File: src/rtl/conv_window_mem.sv
// conv_window_mem: per-lane image banks with a k x k window scanner.
// Each lane owns a MEM_DEPTH-word bank. A scan walks a k x k window
// anchored at a per-lane base address in row-major order. Each step
// returns one registered word per lane, one cycle after the step.
//
// state  | meaning
// -------+------------------------------------------------------------
// S_IDLE | no scan active; start latches base/k and enters S_RUN (k>=1)
// S_RUN  | scan active; each step reads one window element per lane
module conv_window_mem #(
  parameter int DATA_WIDTH   = 16,
  parameter int IMAGE_WIDTH  = 4,
  parameter int IMAGE_HEIGHT = 4,
  parameter int NUM_UNITS    = 2,
  parameter int MAX_KERNEL   = 3,
  localparam int MEM_DEPTH   = IMAGE_WIDTH * IMAGE_HEIGHT,
  localparam int AW          = $clog2(MEM_DEPTH),
  localparam int KW          = $clog2(MAX_KERNEL + 1)
) (
  input  logic                                  i_clk,
  input  logic                                  i_reset,
  input  logic                                  i_en,
  input  logic                                  i_write,
  input  logic [NUM_UNITS-1:0][AW-1:0]          i_write_addr,
  input  logic [NUM_UNITS-1:0][DATA_WIDTH-1:0]  i_data_in,
  input  logic                                  i_start,
  input  logic [NUM_UNITS-1:0][AW-1:0]          i_start_addr,
  input  logic [KW-1:0]                         i_kernel_dim,
  input  logic                                  i_step,
  output logic [NUM_UNITS-1:0][DATA_WIDTH-1:0]  o_data_out,
  output logic                                  o_valid,
  output logic                                  o_last,
  output logic                                  o_busy,
  output logic                                  o_done
);

  // Address arithmetic width: base + ky*IMAGE_WIDTH + kx never overflows this.
  localparam int CW  = $clog2(IMAGE_WIDTH);
  localparam int AXW = AW + KW + CW;

  localparam logic [KW-1:0]  KMAX_C  = KW'(MAX_KERNEL);
  localparam logic [AXW-1:0] IW_C    = AXW'(IMAGE_WIDTH);
  localparam logic [AXW-1:0] DEPTH_C = AXW'(MEM_DEPTH);

  typedef enum logic [0:0] {
    S_IDLE = 1'b0,
    S_RUN  = 1'b1
  } state_t;

  state_t r_state;
  state_t w_state_nxt;

  logic [DATA_WIDTH-1:0] r_mem [NUM_UNITS][MEM_DEPTH];

  logic [NUM_UNITS-1:0][AW-1:0]         r_base;
  logic [KW-1:0]                        r_k;
  logic [KW-1:0]                        r_kx;
  logic [KW-1:0]                        r_ky;
  logic [NUM_UNITS-1:0][DATA_WIDTH-1:0] r_data_out;
  logic                                 r_valid;
  logic                                 r_last;
  logic                                 r_done;

  logic [KW-1:0]                        w_k_new;
  logic                                 w_wrap_x;
  logic                                 w_last_elem;
  logic                                 w_busy;
  logic                                 w_latch;
  logic                                 w_read;
  logic                                 w_finish;
  logic                                 w_zero_start;
  logic [NUM_UNITS-1:0][AW-1:0]         w_rd_addr;

  // Clamp requested kernel side to the largest supported window.
  assign w_k_new = (i_kernel_dim > KMAX_C) ? KMAX_C : i_kernel_dim;

  // Row-major position tests: end of a row, and end of the whole window.
  assign w_wrap_x    = (r_kx == (r_k - KW'(1)));
  assign w_last_elem = w_wrap_x && (r_ky == (r_k - KW'(1)));

  // State register; reset drops any scan in flight.
  always_ff @(posedge i_clk or posedge i_reset) begin
    if (i_reset) begin
      r_state <= S_IDLE;
    end else begin
      r_state <= w_state_nxt;
    end
  end

  // Next-state logic; start has priority over step and restarts a running scan.
  always_comb begin
    w_state_nxt = r_state;
    if (i_en) begin
      case (r_state)
        S_IDLE: begin
          if (i_start && (w_k_new != '0)) begin
            w_state_nxt = S_RUN;
          end
        end
        S_RUN: begin
          if (i_start) begin
            w_state_nxt = (w_k_new != '0) ? S_RUN : S_IDLE;
          end else if (i_step && w_last_elem) begin
            w_state_nxt = S_IDLE;
          end
        end
        default: w_state_nxt = S_IDLE;
      endcase
    end
  end

  // State-decoded controls for the datapath.
  always_comb begin
    w_busy       = (r_state == S_RUN);
    w_latch      = i_en & i_start;
    w_read       = i_en & i_step & ~i_start & (r_state == S_RUN);
    w_finish     = w_read & w_last_elem;
    w_zero_start = w_latch & (w_k_new == '0);
  end

  // Window element address per lane, wrapped into the bank.
  always_comb begin
    w_rd_addr = '0;
    for (int u = 0; u < NUM_UNITS; u++) begin
      w_rd_addr[u] = AW'((AXW'(r_base[u]) + AXW'(r_ky) * IW_C + AXW'(r_kx)) % DEPTH_C);
    end
  end

  // Scan context: base/k latched on start, kx/ky advance row-major on each step.
  always_ff @(posedge i_clk or posedge i_reset) begin
    if (i_reset) begin
      r_base <= '0;
      r_k    <= '0;
      r_kx   <= '0;
      r_ky   <= '0;
    end else if (w_latch) begin
      r_base <= i_start_addr;
      r_k    <= w_k_new;
      r_kx   <= '0;
      r_ky   <= '0;
    end else if (w_read) begin
      if (w_wrap_x) begin
        r_kx <= '0;
        r_ky <= r_ky + KW'(1);
      end else begin
        r_kx <= r_kx + KW'(1);
      end
    end
  end

  // Banks are not reset; writes are accepted in any state.
  always_ff @(posedge i_clk) begin
    if (i_en && i_write) begin
      for (int u = 0; u < NUM_UNITS; u++) begin
        if (int'(i_write_addr[u]) < MEM_DEPTH) begin
          r_mem[u][i_write_addr[u]] <= i_data_in[u];
        end
      end
    end
  end

  // Registered read port and status pulses; a same-edge write is not visible.
  always_ff @(posedge i_clk or posedge i_reset) begin
    if (i_reset) begin
      r_data_out <= '0;
      r_valid    <= 1'b0;
      r_last     <= 1'b0;
      r_done     <= 1'b0;
    end else begin
      r_valid <= w_read;
      r_last  <= w_finish;
      r_done  <= w_finish | w_zero_start;
      if (w_read) begin
        for (int u = 0; u < NUM_UNITS; u++) begin
          r_data_out[u] <= r_mem[u][w_rd_addr[u]];
        end
      end
    end
  end

  assign o_data_out = r_data_out;
  assign o_valid    = r_valid;
  assign o_last     = r_last;
  assign o_done     = r_done;
  assign o_busy     = w_busy;

endmodule

File: config.mk
export PLATFORM = ihp-sg13g2
export DESIGN_NAME = conv_window_mem
export DESIGN_NICKNAME = d
export VERILOG_FILES = /design/src/rtl/conv_window_mem.sv
export SDC_FILE = /design/constraint.sdc
export NUM_CORES = 1
export LEC_CHECK = 0
export BUFFER_PORTS_ARGS = -buffer_cell sg13g2_buf_2
export CAP_MARGIN = 20
export CORE_AREA = 22 22 367 370
export CTS_CLUSTER_DIAMETER = 200
export DETAILED_ROUTE_END_ITERATION = 10
export DIE_AREA = 0 0 389 392
export PLACE_DENSITY = 0.64
export SETUP_SLACK_MARGIN = 0.2
export SYNTH_ARGS = -nofsm -noshare
export SYNTH_HDL_FRONTEND = slang
export SYNTH_SLANG_ARGS = --single-unit
File: constraint.sdc
create_clock -name i_clk -period 1.7 [get_ports i_clk]
set_input_delay 0.085 -clock i_clk [delete_from_list [all_inputs] [get_ports i_clk]]
set_output_delay 0.085 -clock i_clk [all_outputs]
set_load 0.01 [all_outputs]
==> results of run 1 <==
[flip-flops by register name, summed over array words and instances (netlist names)]
name	flops
o_data_out	32
o_valid	1
o_done	1
r_k	2
r_mem	512
r_ky	2
r_kx	2
r_base	8
o_busy	1
o_last	1
[metal layers]
layer / part of all wire, % / global-route usage (%) / wire (um) / up-vias
Metal4: 1.2 / 0 / 1041 / 0
Metal1: - / - / - / 7834
Metal2: 51 / 17.27 / 45180 / 7081
Metal5: 0 / 0 / 0 / -
Metal3: 48 / 13.38 / 43030 / 144
[final cells by class]
type                    instances  share of cell area [%]
flip-flops and latches        562                   48.03
clock buffers                  98                   7.752
multi-input cells             921                   30.02
repair buffers                389                   7.610
tie cells                     512                   6.480
inverters                       9                  0.1076
[how the worst max path moves through the flow]
stage | endpoint | startpoint
after floorplan | o_data_out[0] | r_kx[0]
after global placement | o_data_out[16] | r_kx[0]
after detailed placement | o_data_out[16] | r_kx[0]
after CTS | o_data_out[16] | r_kx[0]
after global routing | o_data_out[30] | r_kx[1]
final | o_data_out[25] | r_kx[1]
[layout by cell type, fill, tap and decap left out, drive strengths merged]
| master | n |
|---|---|
| dfrbpq | 562 |
| mux2 | 560 |
| tiehi | 512 |
| buf | 453 |
| mux4 | 124 |
| a22oi | 62 |
| nand2 | 43 |
| dlygate4sd3 | 34 |
| nor2 | 26 |
| a21oi | 18 |
| nor3 | 17 |
| xnor2 | 12 |
| and2 | 12 |
| inv | 9 |
| o21ai | 8 |
| nor2b | 5 |
| nand2b | 5 |
| xor2 | 4 |
| or3 | 4 |
| nand4 | 4 |
| nand3 | 4 |
| nor4 | 3 |
| or2 | 3 |
| and3 | 2 |
| a221oi | 2 |
| a21o | 2 |
| nand3b | 1 |
[kinds of logic (layout without fill, tap and decap cells)]
kind of cell / after synthesis / count (layout) / share of synthesized area (%)
compound gates: 92 / 92 / 2.083
xor+xnor: 16 / 16 / 0.4913
buf+inv: 221 / 496 / 5.382
flops: 562 / 562 / 58.25
mux: 684 / 684 / 31.49
other cells: 1 / 512 / 0.01535
simple gates: 129 / 129 / 2.292
[timing repair]
item,4_1_cts,5_1_grt
hold buffers,34,0
setup buffers,5,12
gates resized for setup,14,44
endpoints found under the setup margin,32,22
pin swaps,7,13
hold endpoints to repair,55,0
[where the power goes]
part / internal, uW / switching [uW]
sequential: 21500 / 1090
clock: 8360 / 4080
combinational: 3820 / 2320
total: 33700 / 7500
[critical path: cells and delay by family (launching register included)]
kind	cells	cell delay (ps)
AOI/OAI and AO/OA	2	220
DFF	1	220
buffers and inverters	5	440
xor gates and xnor gates	1	180
muxes	1	160
and+or+nand+nor	2	160
[through the flow]
stage	std cells	instance area (um^2)	setup WS (ps)	utilization [%]
2_1_floorplan	2216	50980	400.3	-
3_3_place_gp	2342	51800	63.13	43.69
3_5_place_dp	2342	51800	57.42	43.69
4_1_cts	2479	56900	159.5	48.00
5_1_grt	2491	57340	134.5	48.37
6_report	2491	57340	199.5	48.37
==> Implementation_results.wiki, run 1 <==
{| class="wikitable"
! Metric !! Value
|-
| Vias in the first global route || 16840
|-
| Clock tree skew after final layout || 13.36 ps
|-
| Library cell with the highest instance count after synthesis || dfrbpq_1
|-
| Initial standard-cell utilization of the core || 39.87%
|-
| Total via count after detailed routing || 15060
|-
| FF+latch area || 27540 um^2
|-
| Num ports || 92
|-
| Gp weighted congestion || 0.4891
|-
| Cell at the root of the clock tree || buf_16
|-
| DP HPWL || 66.87 mm
|-
| Actual transition at the worst max-transition pin || 406.1 ps
|-
| Finish-stage setup viols || 0
|-
| Share of Yosys cell area claimed by the top area cell type || 58.25%
|-
| Number of tap instances || 0
|-
| Hold Crit Endpoint || r_mem[0][428]
|-
| Type of the setup path with the least slack || flip-flop to flip-flop
|-
| Antenna violations before repair || 0
|-
| Die height || 392 um
|-
| Final #Nets || 2539
|-
| Average wire per cell in the routed design || 35.83 um
|-
| Library cell with the largest summed area after synthesis || dfrbpq_1
|-
| Maximum level of the CTS H-tree || 4
|-
| Site row count || 91
|-
| Cell occurring most often along the worst timing path || buf_8
|-
| Start point of the worst min-delay path || i_write_addr[5]
|-
| P_leak || 4.272 uW
|-
| TritonCTS clock tree || built
|-
| Number of endpoints with negative hold slack in the final report || 0
|-
| Slowest cell on the critical path || dfrbpq_2
|-
| First-pass GRT wire length || 132.5 mm
|-
| Remaining antenna violation count after routing || 0
|-
| Maximum clock frequency || 666.4 MHz
|-
| Largest net degree at the start of global routing || 17
|-
| Count of final max-slew check failures || 0
|-
| Share of the cycle needed by the critical path after routing || 88.27%
|-
| TritonCTS buffer count || 88
|-
| Area used by multi-input combinational logic || 17210 um^2
|-
| Crit end category || flip-flop
|-
| Mean cell area of the mapped netlist || 27.72 um^2
|-
| Setup slack of the most critical reg-to-reg path || 200 ps
|-
| Critical path, cell by cell || a22oi_1 -> nor2_2 -> xnor2_1 -> buf_8 -> buf_16 -> buf_8 -> buf_8 -> buf_1 -> mux4_1 -> a22oi_1 -> nand2_1
|-
| Type of element launching the critical path || flip-flop
|-
| Total wirelength of the detailed-routed design || 89.26 mm
|-
| Required @ worst endpoint || 1920 ps
|-
| Number of vias per cell || 6.045
|-
| Number of max-capacitance violations reported || 0
|-
| Number of distinct library cells after synthesis || 32
|-
| Total overflow reported by the global router || 0
|-
| Worst-path maximum fanout || 8
|-
| Final critical path time including I/O delays and setup || 1501 ps
|-
| Number of synthesis warnings || 1
|-
| Diode insertion count for antenna repair || 0
|-
| Slowest cell delay on critical path || 220 ps
|-
| Proportion of synthesized chip area in sequential cells || 58.25%
|-
| Power per cell area || 718.9 nW/um^2
|-
| Port buffer count || 91
|-
| DRC violation count after routing || 0
|-
| Critical R2R Capture || o_data_out[25]
|-
| VDD IR max || 11.27 mV
|-
| Setup TNS after final layout || 0 ps
|-
| Violations in the final reports || fanout limit
|-
| Post-synthesis instance total || 1705
|-
| Area of the core region || 118500 um^2
|-
| Synthesis-to-layout area growth || 21.30%
|-
| 1st-pass router iterations || 4
|-
| FF-to-FF path depth || 11
|-
| Cell types occupying the most area after synthesis || dfrbpq_1 58%, mux2_1 21%, mux4_1 10%
|-
| Layout fillers || 6310
|-
| # clock sinks || 562
|-
| Number of max-fanout violations in the final report || 1
|-
| Post-synthesis cell area || 47270 um^2
|-
| Top flip-flop cell by instance count after synthesis || dfrbpq_1
|-
| Beginning of the worst register-to-register path || r_kx[1]
|-
| Run status || finished with violations
|-
| Setup repair after global routing missed its margin || true
|-
| Most common library cells after synthesis || 562 x dfrbpq_1, 560 x mux2_1, 124 x mux4_1, 74 x buf_1, 72 x buf_2
|-
| 1st-iter DRT viols || 655
|-
| Hold Slack || 75.33 ps
|-
| Insertion delay of the later-clocked pin in the worst-skew pair || 340 ps
|-
| Width of the chip || 389 um
|-
| Worst EP arrival || 1720 ps
|-
| Worst slew slack as a fraction of its limit || 83.81%
|-
| Clock slew at the register clock pins of the worst setup and hold paths || 20 ps
|-
| Type of the most critical hold path || input port to flip-flop
|-
| Worst hold stages || 3
|-
| Fraction of final layout cells sized beyond drive strength 1 || 13.61%
|-
| Number of buffers on the longest clock path || 3
|-
| Global router's overall resource usage || 7.575%
|-
| Total power after layout || 41220 uW
|-
| Flops & latches, synth || 562
|-
| Area of the die || 152500 um^2
|}
No activity file was read; power rests on OpenSTA's default activity.
==> inputs of run 2 (changes only) <==
Settings changed: CORE_AREA 22 22 367 370 to 22 22 317 320, DIE_AREA 0 0 389 392 to 0 0 339 342, PLACE_DENSITY 0.64 to 0.82.
==> run 2 against run 1 <==
Effect of this change:
- utilization is 17 points higher
- the run still ends with fanout limit unresolved
- power shrank 0.61%
- sequential cell count is the same
- first-iteration DRC count grew 46%
==> Implementation_results.wiki, run 2 (synthesis results as in run 1) <==
{| class="wikitable"
! Metric !! Value
|-
| Initial standard-cell utilization of the core || 54.40%
|-
| Area of the core region || 86900 um^2
|-
| Width of the chip || 339 um
|-
| Flip-flop count of the largest register after layout || 512
|-
| Site row count || 78
|-
| Inst Count DP || 2345
|-
| Final worst-path setup slack || 235.5 ps
|-
| Total wirelength of the detailed-routed design || 88.58 mm
|-
| Finish-stage setup viols || 0
|-
| Area of the die || 115900 um^2
|-
| Setup TNS after final layout || 0 ps
|-
| Cell at the root of the clock tree || buf_16
|-
| Leading cell types in the layout, fill and taps excluded || 560 x mux2_1, 557 x dfrbpq_1, 512 x tiehi
|-
| Number of vias per cell || 6.263
|-
| Vias in the first global route || 16980
|-
| Maximum level of the CTS H-tree || 4
|-
| Global router's overall resource usage || 9.820%
|-
| Type of the most critical hold path || input port to flip-flop
|-
| Gp weighted congestion || 0.4948
|-
| Setup slack of the most critical reg-to-reg path || 240 ps
|-
| Power per cell area || 715.9 nW/um^2
|-
| Clock slew at the register clock pins of the worst setup and hold paths || 20 ps
|-
| Diode insertion count for antenna repair || 0
|-
| Number of buffers on the longest clock path || 3
|-
| Number of max-fanout violations in the final report || 1
|-
| Worst hold stages || 4
|-
| Worst slew slack as a fraction of its limit || 76.58%
|-
| Start point of the worst min-delay path || i_en
|-
| Run status || finished with violations
|-
| Insertion delay of the later-clocked pin in the worst-skew pair || 330 ps
|-
| Largest net degree at the start of global routing || 17
|-
| # clock sinks || 562
|-
| Required @ worst endpoint || 1910 ps
|-
| TritonCTS clock tree || built
|-
| Antenna violations before repair || 0
|-
| Slowest cell on the critical path || or2_2
|-
| Number of max-capacitance violations reported || 0
|-
| Remaining antenna violation count after routing || 0
|-
| Placement-stage worst setup slack || 6.752 ps
|-
| Layout Cell Area excl Fill || 57230 um^2
|-
| Cell Area, Placed || 51590 um^2
|-
| Total overflow reported by the global router || 0
|-
| Violations in the final reports || fanout limit
|-
| Layout Cells excl Fill || 2508
|-
| Crit end category || flip-flop
|-
| Critical path, cell by cell || nand3b_1 -> or2_2 -> inv_8 -> nand4_1 -> buf_2 -> a21oi_2 -> buf_8 -> buf_16 -> a22oi_1 -> nand2_1
|-
| Num ports || 92
|-
| Average wire per cell in the routed design || 35.32 um
|-
| FF-to-FF path depth || 10
|-
| Clock tree skew after final layout || 7.529 ps
|-
| Final #Nets || 2556
|-
| Slowest cell delay on critical path || 220 ps
|-
| Port buffer count || 91
|-
| 1st-iter DRT viols || 958
|-
| VDD IR max || 12.99 mV
|-
| First-pass GRT wire length || 132.3 mm
|-
| Critical R2R Capture || o_data_out[13]
|-
| P_leak || 2.348 uW
|-
| Final critical path time including I/O delays and setup || 1465 ps
|-
| Total via count after detailed routing || 15710
|-
| Number of tap instances || 0
|-
| Type of element launching the critical path || flip-flop
|-
| Share of the cycle needed by the critical path after routing || 86.15%
|-
| Type of the setup path with the least slack || flip-flop to flip-flop
|-
| Worst-path maximum fanout || 8
|-
| Count of final max-slew check failures || 0
|-
| Hold Crit Endpoint || o_busy
|-
| DP HPWL || 64.58 mm
|-
| DRC violation count after routing || 0
|-
| Setup repair after global routing missed its margin || true
|-
| TritonCTS buffer count || 88
|-
| Maximum clock frequency || 682.8 MHz
|-
| Synthesis-to-layout area growth || 21.06%
|-
| Fraction of final layout cells sized beyond drive strength 1 || 12.32%
|-
| Hold Slack || 60.56 ps
|-
| Most common cell after layout, fill and taps aside || mux2_1
|-
| Kind of cell adding the most delay to the critical path || simple AND/OR/NAND/NOR gates
|-
| Worst EP arrival || 1670 ps
|-
| 1st-pass router iterations || 5
|-
| Total buffers and inverters traversed by the critical path || 4
|-
| Die height || 342 um
|-
| Beginning of the worst register-to-register path || o_busy
|-
| Actual transition at the worst max-transition pin || 587.2 ps
|-
| Number of endpoints with negative hold slack in the final report || 0
|}
## run 2: cell count changes in the layout (fill, tap and decap cells not counted), moves of 3 or more
cell	delta
buf_1	+38
buf_4	-10
buf_2	-9
dlygate4sd3_1	+5
buf_8	-4
buf_16	-3
## run 2: what timing repair did
item                                   in CTS  in global routing
endpoints found under the hold margin      74                  0
setup buffers                               5                 21
pin swaps                                   7                 16
resized for setup                          20                 27
hold buffers                               39                  0
setup endpoints to repair                  32                 31
## run 2: worst reg2reg max path, stage delays in order (launching register included)
cell	delay (ps)
dfrbpq_2	190
nand3b_1	110
or2_2	220
inv_8	50
nand4_1	150
buf_2	140
a21oi_2	130
buf_8	120
buf_16	80
a22oi_1	100
nand2_1	60
## run 2: layer usage
| metal | GRT usage [%] | vias to the layer above | wire length, um |
|---|---|---|---|
| Metal5 | 0 | - | 8 |
| Metal4 | 0.2313 | 2 | 2420 |
| Metal1 | - | 7889 | - |
| Metal3 | 15.46 | 355 | 38380 |
| Metal2 | 24.57 | 7462 | 47770 |
## run 2: how the worst max path moves through the flow
stage,start,endpoint,slack [ps],cells past startpoint
after floorplan,r_kx[0],o_data_out[0],400,8
after global placement,i_en,r_mem[0][485],100,6
after detailed placement,i_en,r_mem[0][489],7,6
after CTS,r_kx[0],o_data_out[22],200,9
after global routing,o_busy,o_data_out[12],150,10
final,o_busy,o_data_out[13],240,10
## run 2: cell type report
class | count | area, um^2
clock buffers | 98 | 4445
fillers | 3572 | 29670
inverters | 9 | 61.69
multi-input cells | 921 | 17200
flip-flops and latches | 562 | 27540
tie cells | 512 | 3716
repair buffers | 406 | 4264
## run 2: stage by stage
| stage | total power [uW] | util, % |
|---|---|---|
| after floorplan | 26740 | - |
| after global placement | 28190 | 59.37 |
| after detailed placement | 28400 | 59.37 |
| after CTS | 40860 | 65.38 |
| after global routing | 42050 | 65.86 |
| final | 40970 | 65.86 |
## run 2: power by group
group / internal (uW) / switching (uW)
Clock: 8360 / 4020
Sequential: 21500 / 1120
Combinational: 3750 / 2170
==> inputs of run 3 (changes only) <==
Settings changed: CORE_AREA 22 22 317 320 to 22 22 231 441, DIE_AREA 0 0 339 342 to 0 0 253 463, PLACE_DENSITY 0.82 to 0.79.
==> run 3 against run 2 <==
Effect of this change:
- non-clock buffer count down 6
- sequential share of layout area about the same
- the flow still finishes with violations (fanout limit)
- critical endpoint is now o_data_out[30]
- critical path depth down 3
==> Implementation_results.wiki, run 3 (synthesis results as in run 1) <==
{| class="wikitable"
! Metric !! Value
|-
| Share of the cycle needed by the critical path after routing || 85.30%
|-
| FF-to-FF path depth || 7
|-
| Required @ worst endpoint || 1890 ps
|-
| Run status || finished with violations
|-
| TritonCTS clock tree || built
|-
| Final critical path time including I/O delays and setup || 1450 ps
|-
| Total wirelength of the detailed-routed design || 91.17 mm
|-
| Number of endpoints with negative hold slack in the final report || 0
|-
| Finish-stage setup viols || 0
|-
| Worst EP arrival || 1640 ps
|-
| Average wire per cell in the routed design || 36.41 um
|-
| Actual transition at the worst max-transition pin || 462.9 ps
|-
| Setup slack of the most critical reg-to-reg path || 250 ps
|-
| Capture point of the worst path || o_data_out[30]
|-
| Type of the setup path with the least slack || flip-flop to flip-flop
|-
| Flip-flop count of the largest register after layout || 512
|-
| TritonCTS buffer count || 88
|-
| Post-layout util || 65.88%
|-
| Total overflow reported by the global router || 0
|-
| Count of final max-slew check failures || 0
|-
| Total via count after detailed routing || 15920
|-
| # clock sinks || 562
|-
| Gp weighted congestion || 0.5542
|-
| Fraction of final layout cells sized beyond drive strength 1 || 12.75%
|-
| Power per cell area || 719.0 nW/um^2
|-
| Synthesis-to-layout area growth || 21.00%
|-
| Number of max-capacitance violations reported || 0
|-
| Maximum clock frequency || 689.6 MHz
|-
| Num ports || 92
|-
| Site row count || 110
|-
| Largest net degree at the start of global routing || 17
|-
| Crit end category || flip-flop
|-
| Final #Nets || 2550
|-
| Most common cell after layout, fill and taps aside || mux2_1
|-
| Area of the die || 117100 um^2
|-
| Die height || 463 um
|-
| Violations in the final reports || fanout limit
|-
| P_leak || 2.328 uW
|-
| Clock tree skew after final layout || 7.266 ps
|-
| Insertion delay of the later-clocked pin in the worst-skew pair || 320 ps
|-
| Cell at the root of the clock tree || buf_16
|-
| Remaining antenna violation count after routing || 0
|-
| Global router's overall resource usage || 10.14%
|-
| Worst-path maximum fanout || 8
|-
| Hold Slack || 122.5 ps
|-
| Type of element launching the critical path || flip-flop
|-
| Cell Area, Placed || 51610 um^2
|-
| Leading cell types in the layout, fill and taps excluded || 558 x mux2_1, 557 x dfrbpq_1, 512 x tiehi
|-
| Type of the most critical hold path || input port to flip-flop
|-
| First-pass GRT wire length || 134.8 mm
|-
| Number of buffers on the longest clock path || 3
|-
| Beginning of the worst register-to-register path || r_kx[0]
|-
| Setup TNS after final layout || 0 ps
|-
| Number of tap instances || 0
|-
| Layout Cell Area excl Fill || 57200 um^2
|-
| 1st-iter DRT viols || 982
|-
| Number of max-fanout violations in the final report || 1
|-
| Worst slew slack as a fraction of its limit || 81.54%
|-
| Setup repair after global routing missed its margin || true
|-
| First element of the critical path || r_kx[0]
|-
| Antenna violations before repair || 2
|-
| Number of vias per cell || 6.356
|-
| DRC violation count after routing || 0
|-
| Port buffer count || 91
|-
| Maximum level of the CTS H-tree || 4
|-
| Clock slew at the register clock pins of the worst setup and hold paths || 20 ps
|-
| Initial standard-cell utilization of the core || 54.45%
|-
| VDD IR max || 24.92 mV
|-
| Width of the chip || 253 um
|-
| Total power after layout || 41130 uW
|-
| Critical R2R Capture || o_data_out[30]
|-
| DP HPWL || 70.10 mm
|-
| Vias in the first global route || 16860
|-
| 1st-pass router iterations || 4
|-
| Area of the core region || 86820 um^2
|}
==> run 3: final cells by class <==
type                    instances  area (um^2)
multi-input cells             921        17210
clock buffers                  98         4445
diodes                          2        10.89
repair buffers                400         4215
flip-flops and latches        562        27540
inverters                       9        61.69
tie cells                     512         3716
fillers                      3652        29620
==> run 3: worst min-delay path by stage <==
stage / startpoint / end / cells after the start
2_1_floorplan: i_step / o_last / 2
3_3_place_gp: i_start / r_kx[1] / 2
3_5_place_dp: i_start_addr[2] / r_base[2] / 2
4_1_cts: i_write_addr[7] / r_mem[0][467] / 3
5_1_grt: i_write_addr[6] / r_mem[0][467] / 3
6_report: i_write_addr[6] / r_mem[0][467] / 3
==> run 3: metal layers <==
layer / vias to the layer above / wire length [um] / GRT usage (%) / part of all wire, %
Metal1: 7870 / - / - / -
Metal2: 7725 / 56050 / 29.35 / 61
Metal3: 321 / 32720 / 12.85 / 36
Metal4: 0 / 2386 / 0.2551 / 2.6
Metal5: - / 0 / 0 / 0
==> run 3: metrics by stage <==
stage                     worst slack, ps  std cells
after detailed placement            72.16       2342
final                               249.9       2504
after floorplan                     400.3       2216
after global routing                161.3       2504
after CTS                           195.8       2489
after global placement              88.92       2342
==> run 3: critical path, cell delays in order, from the launching register on <==
cell	delay (ps)
dfrbpq_2	230
xor2_1	170
buf_8	130
buf_2	150
buf_4	180
mux4_1	260
a22oi_1	120
nand2_1	90
==> run 3: report_power, final <==
group	internal, uW	switching, uW
Sequential	21500	1130
Clock	8360	4020
Combinational	3720	2360
==> run 3: timing repair <==
item / in CTS / in global routing
hold buffers: 43 / 0
hold endpoints to repair: 78 / 0
pin swaps: 6 / 15
setup endpoints to repair: 31 / 31
resized for setup: 19 / 32
setup buffers: 6 / 13
